[config.mk]
export PLATFORM = asap7
export DESIGN_NAME = uart_tx_sched
export DESIGN_NICKNAME = d
export VERILOG_FILES = /design/src/rtl/uart_pkg.sv /design/src/rtl/uart_baud_tick.sv /design/src/rtl/uart_tx_sched.sv
export SDC_FILE = /design/constraint.sdc
export NUM_CORES = 1
export LEC_CHECK = 0
export ABC_AREA = 1
export CAP_MARGIN = 20
export CORE_MARGIN = 2
export CORE_UTILIZATION = 58
export CORNER = WC
export DETAILED_ROUTE_END_ITERATION = 8
export DONT_BUFFER_PORTS = 1
export PLACE_DENSITY_LB_ADDON = 0.1
export REMOVE_ABC_BUFFERS = 1
export SYNTH_ARGS = -nofsm -noshare
export SYNTH_HDL_FRONTEND = slang
export SYNTH_SLANG_ARGS = --single-unit
[constraint.sdc]
# times in ps, capacitances in fF
create_clock -name clk -period 587 [get_ports clk]
set_input_delay 88.05 -clock clk [delete_from_list [all_inputs] [get_ports clk]]
set_output_delay 88.05 -clock clk [all_outputs]
set_load 2 [all_outputs]
[src/rtl/uart_pkg.sv]
// Shared types and constants for the UART transmit scheduler.
// States SEND_H/WAIT_BH/WAIT_DH are only reachable when UART_SCHED_HDR_EN is defined.
package uart_pkg;

  localparam int CFG_W        = 5;
  localparam int CFG_LEN_LSB  = 0;
  localparam int CFG_LEN_MSB  = 1;
  localparam int CFG_PAR_EVEN = 2;
  localparam int CFG_PAR_EN   = 3;
  localparam int CFG_STOP_SEL = 4;

  localparam logic [3:0] HDR_TAG = 4'hA;

  typedef enum logic [2:0] {
    ST_IDLE,
    ST_SEND,
    ST_WAIT_B,
    ST_WAIT_D,
    ST_SEND_H,
    ST_WAIT_BH,
    ST_WAIT_DH
  } sched_state_t;

  function automatic logic [7:0] hdr_byte(input logic [2:0] id);
    return {HDR_TAG, 1'b0, id};
  endfunction

endpackage

[src/rtl/uart_baud_tick.sv]
// Free-running baud divider producing a registered single-cycle 16x tick.
module uart_baud_tick #(
  parameter int DIV_W = 16
) (
  input  logic             clk,
  input  logic             rst,
  input  logic [DIV_W-1:0] i_baud_div,
  output logic             o_clk16
);

  logic [DIV_W-1:0] r_cnt;
  logic             r_clk16;
  logic [DIV_W-1:0] w_cnt_next;
  logic [DIV_W-1:0] w_div_m1;
  logic             w_div_small;
  logic             w_wrap;
  logic             w_tick_next;

  // Wrapping on >= lets a shrinking divisor take effect on the very next cycle.
  assign w_div_small = (i_baud_div <= DIV_W'(1));
  assign w_div_m1    = i_baud_div - DIV_W'(1);
  assign w_wrap      = w_div_small || (r_cnt >= w_div_m1);
  assign w_cnt_next  = w_wrap ? '0 : r_cnt + DIV_W'(1);
  assign w_tick_next = w_div_small || (w_cnt_next >= w_div_m1);

  always_ff @(posedge clk or posedge rst) begin
    if (rst) begin
      r_cnt   <= '0;
      r_clk16 <= 1'b0;
    end else begin
      r_cnt   <= w_cnt_next;
      r_clk16 <= w_tick_next;
    end
  end

  assign o_clk16 = r_clk16;

endmodule

[src/rtl/uart_tx_sched.sv]
// Round-robin scheduler sharing one UART transmitter among N requesters.
// Define UART_SCHED_HDR_EN to prefix every grant with a {HDR_TAG, 0, id} header byte.
module uart_tx_sched
  import uart_pkg::*;
#(
  parameter  int N       = 4,
  parameter  int DIV_W   = 16,
  parameter  int BUSY_TO = 8,
  localparam int ID_W    = $clog2(N)
) (
  input  logic               clk,
  input  logic               rst,
  input  logic [N-1:0]       i_req_valid,
  input  logic [8*N-1:0]     i_req_data,
  input  logic [CFG_W*N-1:0] i_req_cfg,
  output logic [N-1:0]       o_req_ready,
  input  logic [DIV_W-1:0]   i_baud_div,
  output logic               o_clk16,
  output logic [7:0]         o_tx_data,
  output logic [CFG_W-1:0]   o_tx_cfg,
  output logic               o_tx_req,
  input  logic               i_tx_busy,
  output logic [ID_W-1:0]    o_grant_id,
  output logic               o_active,
  output logic               o_to_err
);

  localparam int TO_W = $clog2(BUSY_TO + 1);

  sched_state_t     r_state, w_state_next;
  logic [ID_W-1:0]  r_ptr;
  logic [ID_W-1:0]  r_grant_id;
  logic [7:0]       r_tx_data;
  logic [CFG_W-1:0] r_tx_cfg;
  logic             r_tx_req;
  logic             r_to_err;
  logic [TO_W-1:0]  r_to_cnt;
`ifdef UART_SCHED_HDR_EN
  logic [7:0]       r_payload;
`endif

  logic [ID_W-1:0]  w_win;
  logic [7:0]       w_win_data;
  logic [CFG_W-1:0] w_win_cfg;
  logic [N-1:0]     w_req_ready;
  logic             w_capture;
  logic             w_load_payload;
  logic             w_timeout;
  logic             w_busy_expired;

  // Scan downwards so the nearest valid requester at or after ptr wins.
  function automatic logic [ID_W-1:0] rr_pick(input logic [N-1:0] valid,
                                              input logic [ID_W-1:0] ptr);
    logic [ID_W-1:0] pick;
    pick = ptr;
    for (int k = N - 1; k >= 0; k--) begin
      int idx;
      idx = (int'(ptr) + k) % N;
      if (valid[idx]) pick = ID_W'(idx);
    end
    return pick;
  endfunction

  assign w_win          = rr_pick(i_req_valid, r_ptr);
  assign w_win_data     = i_req_data[8*w_win +: 8];
  assign w_win_cfg      = i_req_cfg[CFG_W*w_win +: CFG_W];
  assign w_busy_expired = (r_to_cnt == TO_W'(BUSY_TO - 1));

  always_comb begin
    w_state_next   = r_state;
    w_req_ready    = '0;
    w_capture      = 1'b0;
    w_load_payload = 1'b0;
    w_timeout      = 1'b0;
    case (r_state)
      ST_IDLE: begin
        if (|i_req_valid) begin
          w_req_ready = N'(1) << w_win;
          w_capture   = 1'b1;
`ifdef UART_SCHED_HDR_EN
          w_state_next = ST_SEND_H;
`else
          w_state_next = ST_SEND;
`endif
        end
      end
      ST_SEND: w_state_next = ST_WAIT_B;
      ST_WAIT_B: begin
        if (i_tx_busy) begin
          w_state_next = ST_WAIT_D;
        end else if (w_busy_expired) begin
          w_timeout    = 1'b1;
          w_state_next = ST_IDLE;
        end
      end
      ST_WAIT_D: if (!i_tx_busy) w_state_next = ST_IDLE;
`ifdef UART_SCHED_HDR_EN
      ST_SEND_H: w_state_next = ST_WAIT_BH;
      ST_WAIT_BH: begin
        if (i_tx_busy) begin
          w_state_next = ST_WAIT_DH;
        end else if (w_busy_expired) begin
          w_timeout    = 1'b1;
          w_state_next = ST_IDLE;
        end
      end
      ST_WAIT_DH: begin
        if (!i_tx_busy) begin
          w_load_payload = 1'b1;
          w_state_next   = ST_SEND;
        end
      end
`endif
      default: w_state_next = ST_IDLE;
    endcase
  end

  // The busy counter starts at 1 in the wait cycle after tx_req, so it tracks cycles since the pulse.
  always_ff @(posedge clk or posedge rst) begin
    if (rst) begin
      r_state    <= ST_IDLE;
      r_ptr      <= '0;
      r_grant_id <= '0;
      r_tx_data  <= '0;
      r_tx_cfg   <= '0;
      r_tx_req   <= 1'b0;
      r_to_err   <= 1'b0;
      r_to_cnt   <= '0;
`ifdef UART_SCHED_HDR_EN
      r_payload  <= '0;
`endif
    end else begin
      r_state  <= w_state_next;
      r_tx_req <= (w_state_next == ST_SEND) || (w_state_next == ST_SEND_H);
      if (w_capture) begin
        r_grant_id <= w_win;
        r_ptr      <= ID_W'((int'(w_win) + 1) % N);
        r_tx_cfg   <= w_win_cfg;
`ifdef UART_SCHED_HDR_EN
        r_tx_data  <= hdr_byte(3'(w_win));
        r_payload  <= w_win_data;
`else
        r_tx_data  <= w_win_data;
`endif
      end
`ifdef UART_SCHED_HDR_EN
      if (w_load_payload) r_tx_data <= r_payload;
`endif
      if (w_timeout) r_to_err <= 1'b1;
      if ((r_state == ST_SEND) || (r_state == ST_SEND_H)) begin
        r_to_cnt <= TO_W'(1);
      end else if ((r_state == ST_WAIT_B) || (r_state == ST_WAIT_BH)) begin
        r_to_cnt <= r_to_cnt + TO_W'(1);
      end
    end
  end

  uart_baud_tick #(.DIV_W(DIV_W)) u_baud_tick (
    .clk        (clk),
    .rst        (rst),
    .i_baud_div (i_baud_div),
    .o_clk16    (o_clk16)
  );

  assign o_req_ready = w_req_ready;
  assign o_tx_data   = r_tx_data;
  assign o_tx_cfg    = r_tx_cfg;
  assign o_tx_req    = r_tx_req;
  assign o_grant_id  = r_grant_id;
  assign o_active    = (r_state != ST_IDLE);
  assign o_to_err    = r_to_err;

endmodule

==> summary.txt, run 1 <==
Status
  • Status: finished with violations
  • Violated checks: negative setup slack

CTS
  • CTS Buf Count: 5
  • Clk Latency, worst-skew pair: 83 ps
  • H-tree depth: 2
  • CTS tree: done
  • Clk slew on worst S/H paths: between 60 and 70 ps
  • Root buffer cell: BUFx2
  • Clock sinks: 42
  • Maximum clock path buffer count: 2

Detailed routing
  • Vias: 4,713
  • DRT iter0 DRCs: 61
  • Final ANT Viol Nets: 0
  • M2 WL: approximately 450 um
  • Vias per inst: about 6.4
  • Drt pass-1 iters: 3
  • WL M4: 217 um
  • Final wirelength: 1.37 mm
  • Drt drc: 0
  • Routed wire per std cell: around 1.9 um
  • M3 WL: ~660 um

GRT
  • GR Util All Layers: 0.0778
  • Largest net degree at the start of global routing: 26
  • First-pass GRT wire length: ~2.1 mm
  • Vias in the first global route: 4,452
  • Gr ovfl total: 0

Place
  • Placed Cells: between 600 and 700
  • IO buf count: 0
  • RD Place Congestion: approximately 0.57
  • Dpl ws: -39.3 ps
  • Final HPWL DP: between 1 and 1.5 mm

Setup path
  • Crit path launch type: flip-flop
  • Critical path cell sequence: BUFx3 -> AND2x4 -> AO21x1 -> AND2x2 -> AO21x1 -> OA211x2 -> OR3x1 -> NAND2x2 -> BUFx6f -> NOR2x2 -> AND2x4
  • R2R Path Start: r_ptr[0]
  • Crit-path max cell delay: approximately 110 ps
  • WP data arrival: between 500 and 600 ps
  • CP max FO: 4
  • CP max-delay cell: DFFASRHQNx1
  • Crit path from: r_ptr[0]
  • R2R setup slack: -64 ps
  • Req. time, crit path: about 500 ps
  • Crit end category: output port
  • WS Path Type: flip-flop to output port

Die
  • Core Rows: 37
  • Die X: approximately 14 um
  • Core Area: 102 um2
  • Initial Utilization: 0.599
  • Die area: between 200 and 250 um2
  • Die Height: roughly 14 um
  • Io pins: 98

Layout
  • Proportion of layout cells with a drive suffix above 1: 0.357
  • Area Overhead vs Synth: 23.4%
  • # diodes: 0
  • FF+latch area: about 16 um2
  • Nets@finish: around 730
  • Filler instances: between 500 and 600
  • Area of the multi-input gates: 40.2 um2
  • Finished Layout Cells: 733

Min path
  • Min-Delay Startpoint: i_req_data[21]
  • Min-Delay Path Class: input port to flip-flop

Power and ir drop
  • Worst vdd rail ir drop: between 0.005 and 0.006 V
  • Pwr dens: 7430 nW/um2
  • Lkg Pwr: between 0.7 and 0.8 uW
  • Total power: ~560 uW

Synthesis
  • Yosys warns: 1
  • Post-synth ARST share: 1.00
  • Netlist cell types: 32
  • Synth area leader: DFFASRHQNx1
  • Mean Syn Cell Area: between 0.1 and 0.15 um2
  • Post-synth top cells: INVx1 (98), NOR2x1 (56), NAND2x1 (46), OAI21x1 (46), DFFASRHQNx1 (42)
  • Prevailing post-synth register cell: DFFASRHQNx1
  • Synth Register Bits: between 40 and 50
  • Most used standard cell by instance count after synthesis: INVx1
  • Sequential fraction of the synthesis area: 0.261
  • Top-area cell type share of the netlist area: 0.261
  • Mapped Cells: ~500
  • Mapped Area: ~61 um2
  • Synth area leaders: DFFASRHQNx1 (26%), OAI21x1 (8.8%), NOR2x1 (8.0%), INVx1 (7.0%), NAND2x1 (6.6%)

STA
  • Period Utilization, post-route: 1.14
  • RSZ-0062 raised after global routing: yes
  • Fin crit period: roughly 670 ps
  • Final number of hold-violating endpoints: 0
  • Skew final: about 8.1 ps
  • Least-Margin Pin Slew: 177 ps
  • Hold slack: roughly 4.4 ps
  • PnR worst setup slack: -81.9 ps
  • Max Slew Vio Count: 0
  • Setup TNS: -1065 ps
  • Setup violations, final: 18
  • Maximum clock rate: about 1500 MHz
  • Worst rel slew slack: 0.448

Flow run
  • Max-cap violations: 0
stage by stage:
stage               area (um2)  utilization
floorplan                 61.5            -
global placement          69.7        0.684
detailed placement        69.7        0.684
CTS                       73.5        0.721
global route              75.3        0.739
finish                    75.3        0.739
per-layer routing:
layer / GRT usage / vias up / share of wire
M7: 0 / - / 0
M6: 0 / 0 / 0
M5: 0.0172 / 0 / 0.026
M4: 0.0629 / 38 / 0.16
M3: 0.155 / 248 / 0.48
M2: 0.146 / 2544 / 0.33
M1: - / 1883 / -
area by class of cell:
type / instances / share of cell area
Sequential cell: 42 / 0.211
Clock buffer: 5 / 0.00484
Multi-Input combinational cell: 341 / 0.533
Timing Repair Buffer: 127 / 0.136
Clock inverter: 2 / 0.00232
Inverter: 100 / 0.0594
Tap cell: 74 / 0.0287
Tie cell: 42 / 0.0244
critical path: cells and delay by family, from the launching register on:
family          cells  cell delay [ps]
compound gates      3              120
buf+inv             2               73
flops               1              107
simple gates        6              194
final timing paths:
kind	to	cells after the start
worst max-delay path	o_req_ready[3]	11
worst min-delay path	o_tx_data[5]	2
min in group asynchronous	u_baud_tick.r_cnt[14]	1
worst min register to register	o_grant_id[1]	1
worst max register to register	o_tx_cfg[1]	13
max in group asynchronous	r_ptr[1]	2
repair_timing:
| action | 4_1_cts | 5_1_grt |
|---|---|---|
| gates resized for setup | 18 | 6 |
| hold endpoints to repair | 14 | 12 |
| pin swaps | 24 | 19 |
| setup buffers | 16 | 8 |
| hold buffers | 16 | 13 |
| endpoints found under the setup margin | 18 | 19 |
logic make-up after synthesis:
kind of cell | Yosys count | synth area share
xor+xnor | 24 | 0.0631
other cells | 1 | 0.000717
buf+inv | 115 | 0.0936
simple gates | 177 | 0.295
compound gates | 134 | 0.274
flops | 42 | 0.261
fa+ha+maj | 6 | 0.0129
where the power goes:
| group | internal, uW | switching [uW] |
|---|---|---|
| combinational | 184 | 225 |
| clock | 8.35 | 22.4 |
| sequential | 99.3 | 20.0 |
cells in the final DEF, fill, tap and decap left out, drive strengths merged:
master and instances:
OAI21 46, BUF 132, OA211 1, AND3 5
OA21 16, NOR2 62, XOR2 21, OR4 1
OAI22 2, MAJ 6, AOI221 14, NAND3 16
DFFASRHQN 42, OR2 2, INV 102, NAND2 49
TIEHI 42, AOI22 14, AOI21 25, XNOR2 3
AO21 14, NOR3 8, OR3 5, AO221 2
AND4 1, AND2 28
state kept, by name, indices dropped and copies added (netlist names):
| name | cells |
|---|---|
| u_baud_tick.r_cnt | 16 |
| o_tx_data | 8 |
| o_tx_cfg | 5 |
| r_to_cnt | 4 |
| o_grant_id | 2 |
| r_ptr | 2 |
| r_state | 2 |
| o_to_err | 1 |
| o_tx_req | 1 |
| u_baud_tick.o_clk16 | 1 |
No activity file was read; power rests on OpenSTA's default activity.
==> inputs of run 2 (changes only) <==
ABC_AREA = 0   (was 1)
==> run 2 against run 1 <==
  * The flow still finishes with violations (negative setup slack)
  * Count of clock-buffer cells in the layout is 1 higher
  * Setup slack better by 16 ps
  * Worst hold slack better by 5.9 ps
  * Synthesized cell count fell by 9.2%
  * Die area decreased by 5.0%
  * Final cell count decreased by 15%
  * First-iteration DRC count is 39% higher
  * Non-clock buffer count decreased by 49
  * Sequential cell count did not move
  * Design area decreased by 13%
  * Fmax up 2.4%
  * Largest power group unchanged
  * Highest routed layer unchanged
==> summary.txt, run 2 <==
Synthesis
  • Mean Syn Cell Area: 0.125 um2 (+2.5%)
  • Post-synth top cells: INVx1 (73), NAND2x1 (43), DFFASRHQNx1 (42)
  • Synth area leaders: DFFASRHQNx1 (28%), NAND2x1 (6.6%), OA211x2 (5.7%), INVx1 (5.6%), OAI21x1 (5.5%)
  • Netlist cell types: 44 (+38%)
  • Synth Register Bits: 42 (unchanged)
  • Synth area leader: DFFASRHQNx1
  • Prevailing post-synth register cell: DFFASRHQNx1
  • Mapped Area: 56.8 um2 (-6.9%)
  • Post-synth ARST share: 1.00 (unchanged)
  • Sequential fraction of the synthesis area: 0.280 (+0.0193)
  • Yosys warns: 1 (unchanged)
  • Top-area cell type share of the netlist area: 0.280 (+0.0193)
  • Most used standard cell by instance count after synthesis: INVx1
  • Mapped Cells: 453 (-9.2%)

Power and ir drop
  • Comb pwr share: 0.620 (-0.112)
  • Pwr dens: 5690 nW/um2 (-23%)
  • Clock power frac: 0.090 (+0.035)
  • Sw frac: 0.407 (-0.0701)
  • Seq pwr share: 0.290 (+0.077)
  • Worst vdd rail ir drop: 0.00251 V (-53%)
  • Lkg Pwr: 0.667 uW (-12%)
  • Sw Pwr: 151 uW (-43%)
  • Total power: 372 uW (-33%)
  • Internal: 220 uW (-25%)

GRT
  • Gr ovfl total: 0 (unchanged)
  • Vias in the first global route: 4,004 (-10%)
  • First-pass GRT wire length: 1.97 mm (-7.0%)
  • Largest net degree at the start of global routing: 36 (+38%)
  • GR Util All Layers: 0.0775 (-0.000292)

Setup path
  • Crit path launch type: input port
  • CP max-delay cell: OA211x2
  • WP data arrival: 709 ps (+128 ps)
  • CP max FO: 12 (+8)
  • Critical path cell sequence: OR4x1 -> BUFx3 -> OR3x1 -> XOR2x2 -> AOI211x1 -> OA211x2 -> AO211x2 -> BUFx3 -> AND3x1 -> XNOR2x2 -> AND4x1 -> AND4x1 -> AO21x2
  • Req. time, crit path: 643 ps (+144 ps)
  • Worst Path Buf+Inv: 2 (unchanged)
  • Crit end category: flip-flop
  • Critical path's top delay family: simple AND/OR/NAND/NOR gates
  • Crit-path max cell delay: 69 ps (-38 ps)
  • WS Path Type: input port to flip-flop

Detailed routing
  • Vias per inst: 6.96 (+8.3%)
  • Final wirelength: 1.26 mm (-7.9%)
  • Final ANT Viol Nets: 0 (unchanged)
  • Drt drc: 0 (unchanged)
  • Routed wire per std cell: 2.01 um (+7.8%)
  • Drt pass-1 iters: 4 (+1)
  • Vias: 4,359 (-7.5%)
  • DRT iter0 DRCs: 85 (+39%)

STA
  • Period Utilization, post-route: 1.11 (-0.0265)
  • Least-Margin Pin Slew: 192 ps (+15.4 ps)
  • Final number of hold-violating endpoints: 0 (unchanged)
  • Skew final: 8.47 ps (+0.341 ps)
  • Worst rel slew slack: 0.400 (-0.0481)
  • Setup violations, final: 1 (-17)
  • Maximum clock rate: 1530 MHz (+2.4%)
  • Max Slew Vio Count: 0 (unchanged)
  • PnR worst setup slack: -66.3 ps (+15.6 ps)
  • RSZ-0062 raised after global routing: yes
  • Fin crit period: 653 ps (-15.6 ps)

CTS
  • CTS tree: done
  • Clk slew on worst S/H paths: 61 ps (-2 ps)
  • H-tree depth: 2 (unchanged)
  • Clock sinks: 42 (unchanged)
  • Root buffer cell: BUFx2
  • Clk Latency, worst-skew pair: 82 ps (about the same)
  • CTS Buf Count: 5 (unchanged)
  • Maximum clock path buffer count: 2 (unchanged)

Place
  • RD Place Congestion: 0.592 (+4.8%)
  • Placed Cells: 611 (-9.2%)
  • IO buf count: 0 (unchanged)
  • Final HPWL DP: 1.03 mm (-6.5%)

Die
  • Core Rows: 36 (-2.7%)
  • Io pins: 98 (unchanged)
  • Die Height: 13.9 um (-2.5%)
  • Initial Utilization: 0.595 (-0.00382)
  • Core Area: 95.5 um2 (-6.3%)
  • Die X: 13.9 um (-2.5%)
  • Die area: 193 um2 (-5.0%)

Layout
  • Finished Layout Cells: 626 (-15%)
  • Commonest non-fill, non-tap cell in the layout: INVx1
  • # diodes: 0 (unchanged)
  • Nets@finish: 629 (-14%)
  • Area Overhead vs Synth: 15.2%
  • Proportion of layout cells with a drive suffix above 1: 0.384 (+0.0279)
  • Most flop-heavy register: u_baud_tick.r_cnt
  • Max FFs per register: 16 (unchanged)
  • Most frequent cells in the layout: INVx1 (72), BUFx2 (68), NAND2x1 (43)

Status
  • Status: finished with violations
  • Violated checks: negative setup slack

Flow run
  • Max-cap violations: 0 (unchanged)

Min path
  • Min-Delay Path Class: input port to flip-flop
==> run 2: changes by cell type after synthesis, moves of 15 or more <==
| cell | previous run | this run |
|---|---|---|
| OAI21x1 | 46 | 27 |
| AOI21x1 | 25 | 4 |
| OR3x1 | 5 | 22 |
| NAND3x1 | 16 | 1 |
| OA211x2 | 1 | 28 |
| NOR2x1 | 56 | 8 |
| XNOR2x2 | 3 | 19 |
| AND2x2 | 27 | 8 |
| INVx1 | 98 | 73 |
==> run 2: timing repair <==
| item | 4_1_cts | 5_1_grt |
|---|---|---|
| resized for setup | 6 | 0 |
| endpoints found under the setup margin | 3 | 5 |
| pin swaps | 19 | 0 |
| setup buffers | 5 | 1 |
| hold endpoints to repair | 2 | 1 |
| hold buffers | 1 | 1 |
==> run 2: worst paths after layout <==
path,slack [ps],start,cells after the start,end
setup / recovery,-66,i_baud_div[1],13,u_baud_tick.o_clk16
hold / removal,10,i_tx_busy,2,o_to_err
setup reg to reg,-65,u_baud_tick.r_cnt[2],14,u_baud_tick.o_clk16
hold reg to reg,81,o_to_err,1,o_to_err
max in group asynchronous,418,rst,2,u_baud_tick.r_cnt[8]
min in group asynchronous,14,rst,1,u_baud_tick.r_cnt[14]
==> run 2: cell families after synthesis <==
logic type / Yosys count / share of synthesized area
AND/OR/NAND/NOR: 153 / 0.264
AO/OA/AOI/OAI: 124 / 0.262
buffers and inverters: 98 / 0.0926
flip-flops: 42 / 0.280
XOR/XNOR: 35 / 0.0998
other: 1 / 0.000770
==> run 2: power groups by stage <==
stage / registers [uW] / logic, uW / clock network, uW
after floorplan: 115 / 189 / 0
after global placement: 110 / 226 / 0
after detailed placement: 110 / 228 / 0
after CTS: 109 / 230 / 34.0
after global routing: 110 / 243 / 35.7
final: 108 / 231 / 33.6
==> run 2: per-stage QoR <==
stage          worst slack (ps)  area (um2)  hold WS (ps)   util  TNS [ps]
6_report                  -66.3        65.4          10.3  0.685     -66.3
5_1_grt                   -81.1        65.4          7.08  0.685     -81.1
4_1_cts                   -65.1        65.3         0.751  0.683     -65.1
3_5_place_dp               -171        64.0          80.4  0.670      -933
3_3_place_gp               -164        64.0          80.7  0.670      -872
2_1_floorplan              -206        56.5          77.2      -     -1249
==> run 2: metal layers <==
layer | GRT usage | vias to the layer above | routed length (um)
M1 | - | 1711 | -
M2 | 0.152 | 2316 | 414
M3 | 0.149 | 297 | 574
M4 | 0.0575 | 35 | 218
M5 | 0.0225 | 0 | 53
M6 | 0 | 0 | 0
M7 | 0 | - | 0
==> run 2: cell type report <==
type / count / area (um2)
multi-input combinational: 312 / 35.7
fill: 542 / 30.1
sequential: 42 / 15.9
timing repair buffer: 78 / 6.05
inverter: 73 / 3.21
tap: 72 / 2.10
tie: 42 / 1.84
clock buffer: 6 / 0.539
clock inverter: 1 / 0.0729
==> inputs of run 3 (changes only) <==
MAX_ROUTING_LAYER = M5   (was unset)
==> run 3 against run 2 <==
  * The flow still finishes with violations (negative setup slack)
  * Combinational power is essentially flat
  * Sequential power about the same
  * Routed wire length is 0.32% lower
  * Worst hold slack got worse by 0.43 ps
  * Setup slack gained 2.7 ps
  * Largest cell class unchanged
==> summary.txt, run 3 (synthesized netlist as in run 2, its figures left out) <==
Power and ir drop
  • Worst vdd rail ir drop: 0.00202 V (-20%)
  • Lkg Pwr: 0.662 uW (-0.67%)
  • Pwr dens: 5700 nW/um2 (+0.24%)
  • Total power: 372 uW (-0.14%)

Layout
  • Commonest non-fill, non-tap cell in the layout: INVx1
  • # diodes: 0 (unchanged)
  • Area Overhead vs Synth: 14.7%
  • Nets@finish: 626 (-0.48%)
  • Most flop-heavy register: u_baud_tick.r_cnt
  • Proportion of layout cells with a drive suffix above 1: 0.381 (-0.00335)
  • Max FFs per register: 16 (unchanged)
  • Finished Layout Cells: 623 (-0.48%)
  • Most frequent cells in the layout: INVx1 (72), BUFx2 (65), NAND2x1 (43)
  • Filler instances: 524 (-3.3%)

Place
  • IO buf count: 0 (unchanged)
  • Final HPWL DP: 1.04 mm (+0.34%)
  • RD Place Congestion: 0.639 (+8.0%)
  • Dpl ws: -173 ps (-1.50 ps)
  • Placed Cells: 612 (+0.16%)

Detailed routing
  • Drt drc: 0 (unchanged)
  • M3 WL: 561 um (-2.3%)
  • M2 WL: 412 um (-0.48%)
  • WL M4: 228 um (+4.6%)
  • Final ANT Viol Nets: 0 (unchanged)
  • Vias per inst: 7.02 (+0.87%)
  • Drt pass-1 iters: 3 (-1)
  • Vias: 4,376 (+0.39%)
  • DRT iter0 DRCs: 83 (-2.4%)
  • Final wirelength: 1.26 mm (-0.32%)
  • Routed wire per std cell: 2.02 um (+0.16%)

Setup path
  • Req. time, crit path: 645 ps (+2 ps)
  • WP data arrival: 708 ps (about the same)
  • Crit-path max cell delay: 88 ps (+19 ps)
  • WS Path Type: input port to flip-flop
  • Crit path launch type: input port
  • Critical path's top delay family: simple AND/OR/NAND/NOR gates
  • Critical path cell sequence: OR5x1 -> OR4x2 -> BUFx3 -> OR3x1 -> AND3x1 -> OR5x1 -> AO211x2 -> BUFx3 -> AND3x1 -> XNOR2x2 -> AND4x1 -> AND4x1 -> AO21x2
  • Worst Path Buf+Inv: 2 (unchanged)
  • CP max-delay cell: OR4x2
  • Crit end category: flip-flop
  • CP max FO: 6 (-6)

CTS
  • Clock sinks: 42 (unchanged)
  • Clk Latency, worst-skew pair: 83 ps (about the same)
  • Maximum clock path buffer count: 2 (unchanged)
  • H-tree depth: 2 (unchanged)
  • CTS Buf Count: 5 (unchanged)
  • Root buffer cell: BUFx2
  • CTS tree: done
  • Clk slew on worst S/H paths: 64 ps (+3 ps)

Die
  • Die area: 193 um2 (unchanged)
  • Io pins: 98 (unchanged)
  • Die Height: 13.9 um (unchanged)
  • Core Rows: 36 (unchanged)
  • Core Area: 95.5 um2 (unchanged)
  • Initial Utilization: 0.595 (unchanged)
  • Die X: 13.9 um (unchanged)

STA
  • Setup violations, final: 1 (unchanged)
  • Maximum clock rate: 1540 MHz (+0.42%)
  • PnR worst setup slack: -63.5 ps (+2.75 ps)
  • Fin crit period: 651 ps (-2.75 ps)
  • RSZ-0062 raised after global routing: yes
  • Period Utilization, post-route: 1.11 (-0.00468)
  • Worst rel slew slack: 0.382 (-0.0176)
  • Final number of hold-violating endpoints: 0 (unchanged)
  • Setup TNS: -63.5 ps (+2.75 ps)
  • Least-Margin Pin Slew: 198 ps (+5.63 ps)
  • Skew final: 10.2 ps (+1.77 ps)
  • Max Slew Vio Count: 0 (unchanged)

GRT
  • Vias in the first global route: 4,121 (+2.9%)
  • Gr ovfl total: 0 (unchanged)
  • Largest net degree at the start of global routing: 36 (unchanged)
  • First-pass GRT wire length: 1.98 mm (about the same)
  • GR Util All Layers: 0.101 (+0.0240)

Min path
  • Min-Delay Path Class: input port to flip-flop

Status
  • Status: finished with violations
  • Violated checks: negative setup slack

Flow run
  • Max-cap violations: 0 (unchanged)
==> run 3: cell types whose count changed in the layout (fill, tap and decap cells not counted) <==
cell,before,now
BUFx5,1,0
BUFx2,68,65
BUFx3,12,13
==> run 3: final timing paths <==
check                                     start                    end  slack, ps  cells past startpoint
max                               i_baud_div[8]    u_baud_tick.o_clk16        -64                     13
min                                   i_tx_busy               o_to_err         10                      2
max reg2reg                u_baud_tick.r_cnt[1]    u_baud_tick.o_clk16        -62                     10
min reg2reg                            o_to_err               o_to_err         80                      1
max in group asynchronous                   rst   u_baud_tick.r_cnt[7]        415                      2
min in group asynchronous                   rst  u_baud_tick.r_cnt[14]         14                      1
==> run 3: layout make-up <==
class	instances	area [um2]	share of cell area
clock buffer	6	0.539	0.00828
clock inverter	1	0.0729	0.00112
inverter	73	3.21	0.0492
multi-input combinational	312	35.7	0.548
sequential	42	15.9	0.244
tap	72	2.10	0.0322
tie	42	1.84	0.0282
timing repair buffer	75	5.80	0.0890
==> run 3: power breakdown <==
group	total (uW)	internal [uW]	leakage [uW]	switching (uW)
Sequential	107	94.2	0.0980	13.1
Clock	33.5	11.9	0.00908	21.5
Combinational	231	113	0.555	117
==> run 3: repair_timing <==
item	CTS	global route
pin swaps	16	6
setup endpoints to repair	1	1
gates resized for setup	5	0
hold buffers	1	0
hold endpoints to repair	3	0
setup buffers	3	0
==> run 3: per-layer routing <==
metal  vias to the layer above  track usage  share of wire
M1                        1704            -              -
M2                        2339        0.147           0.33
M3                         294        0.151           0.45
M4                          39       0.0634           0.18
M5                           0       0.0227          0.043
M6                           0            -              0
M7                           -            -              0
==> run 3: worst reg2reg max path: stages (launching register included) <==
cell	delay (ps)
DFFASRHQNx1	104
OR4x1	68
OR3x1	54
OR5x1	81
OR3x1	63
OR3x1	60
XNOR2x2	50
AND2x4	28
OA222x2	46
AND4x1	44
AO21x2	30
==> run 3: metrics by stage <==
step           hold WS, ps   util  area, um2
2_1_floorplan         77.2      -       56.5
3_3_place_gp          80.7  0.671       64.1
3_5_place_dp          80.4  0.671       64.1
4_1_cts               9.81  0.682       65.2
5_1_grt               6.00  0.682       65.2
6_report              9.92  0.682       65.2
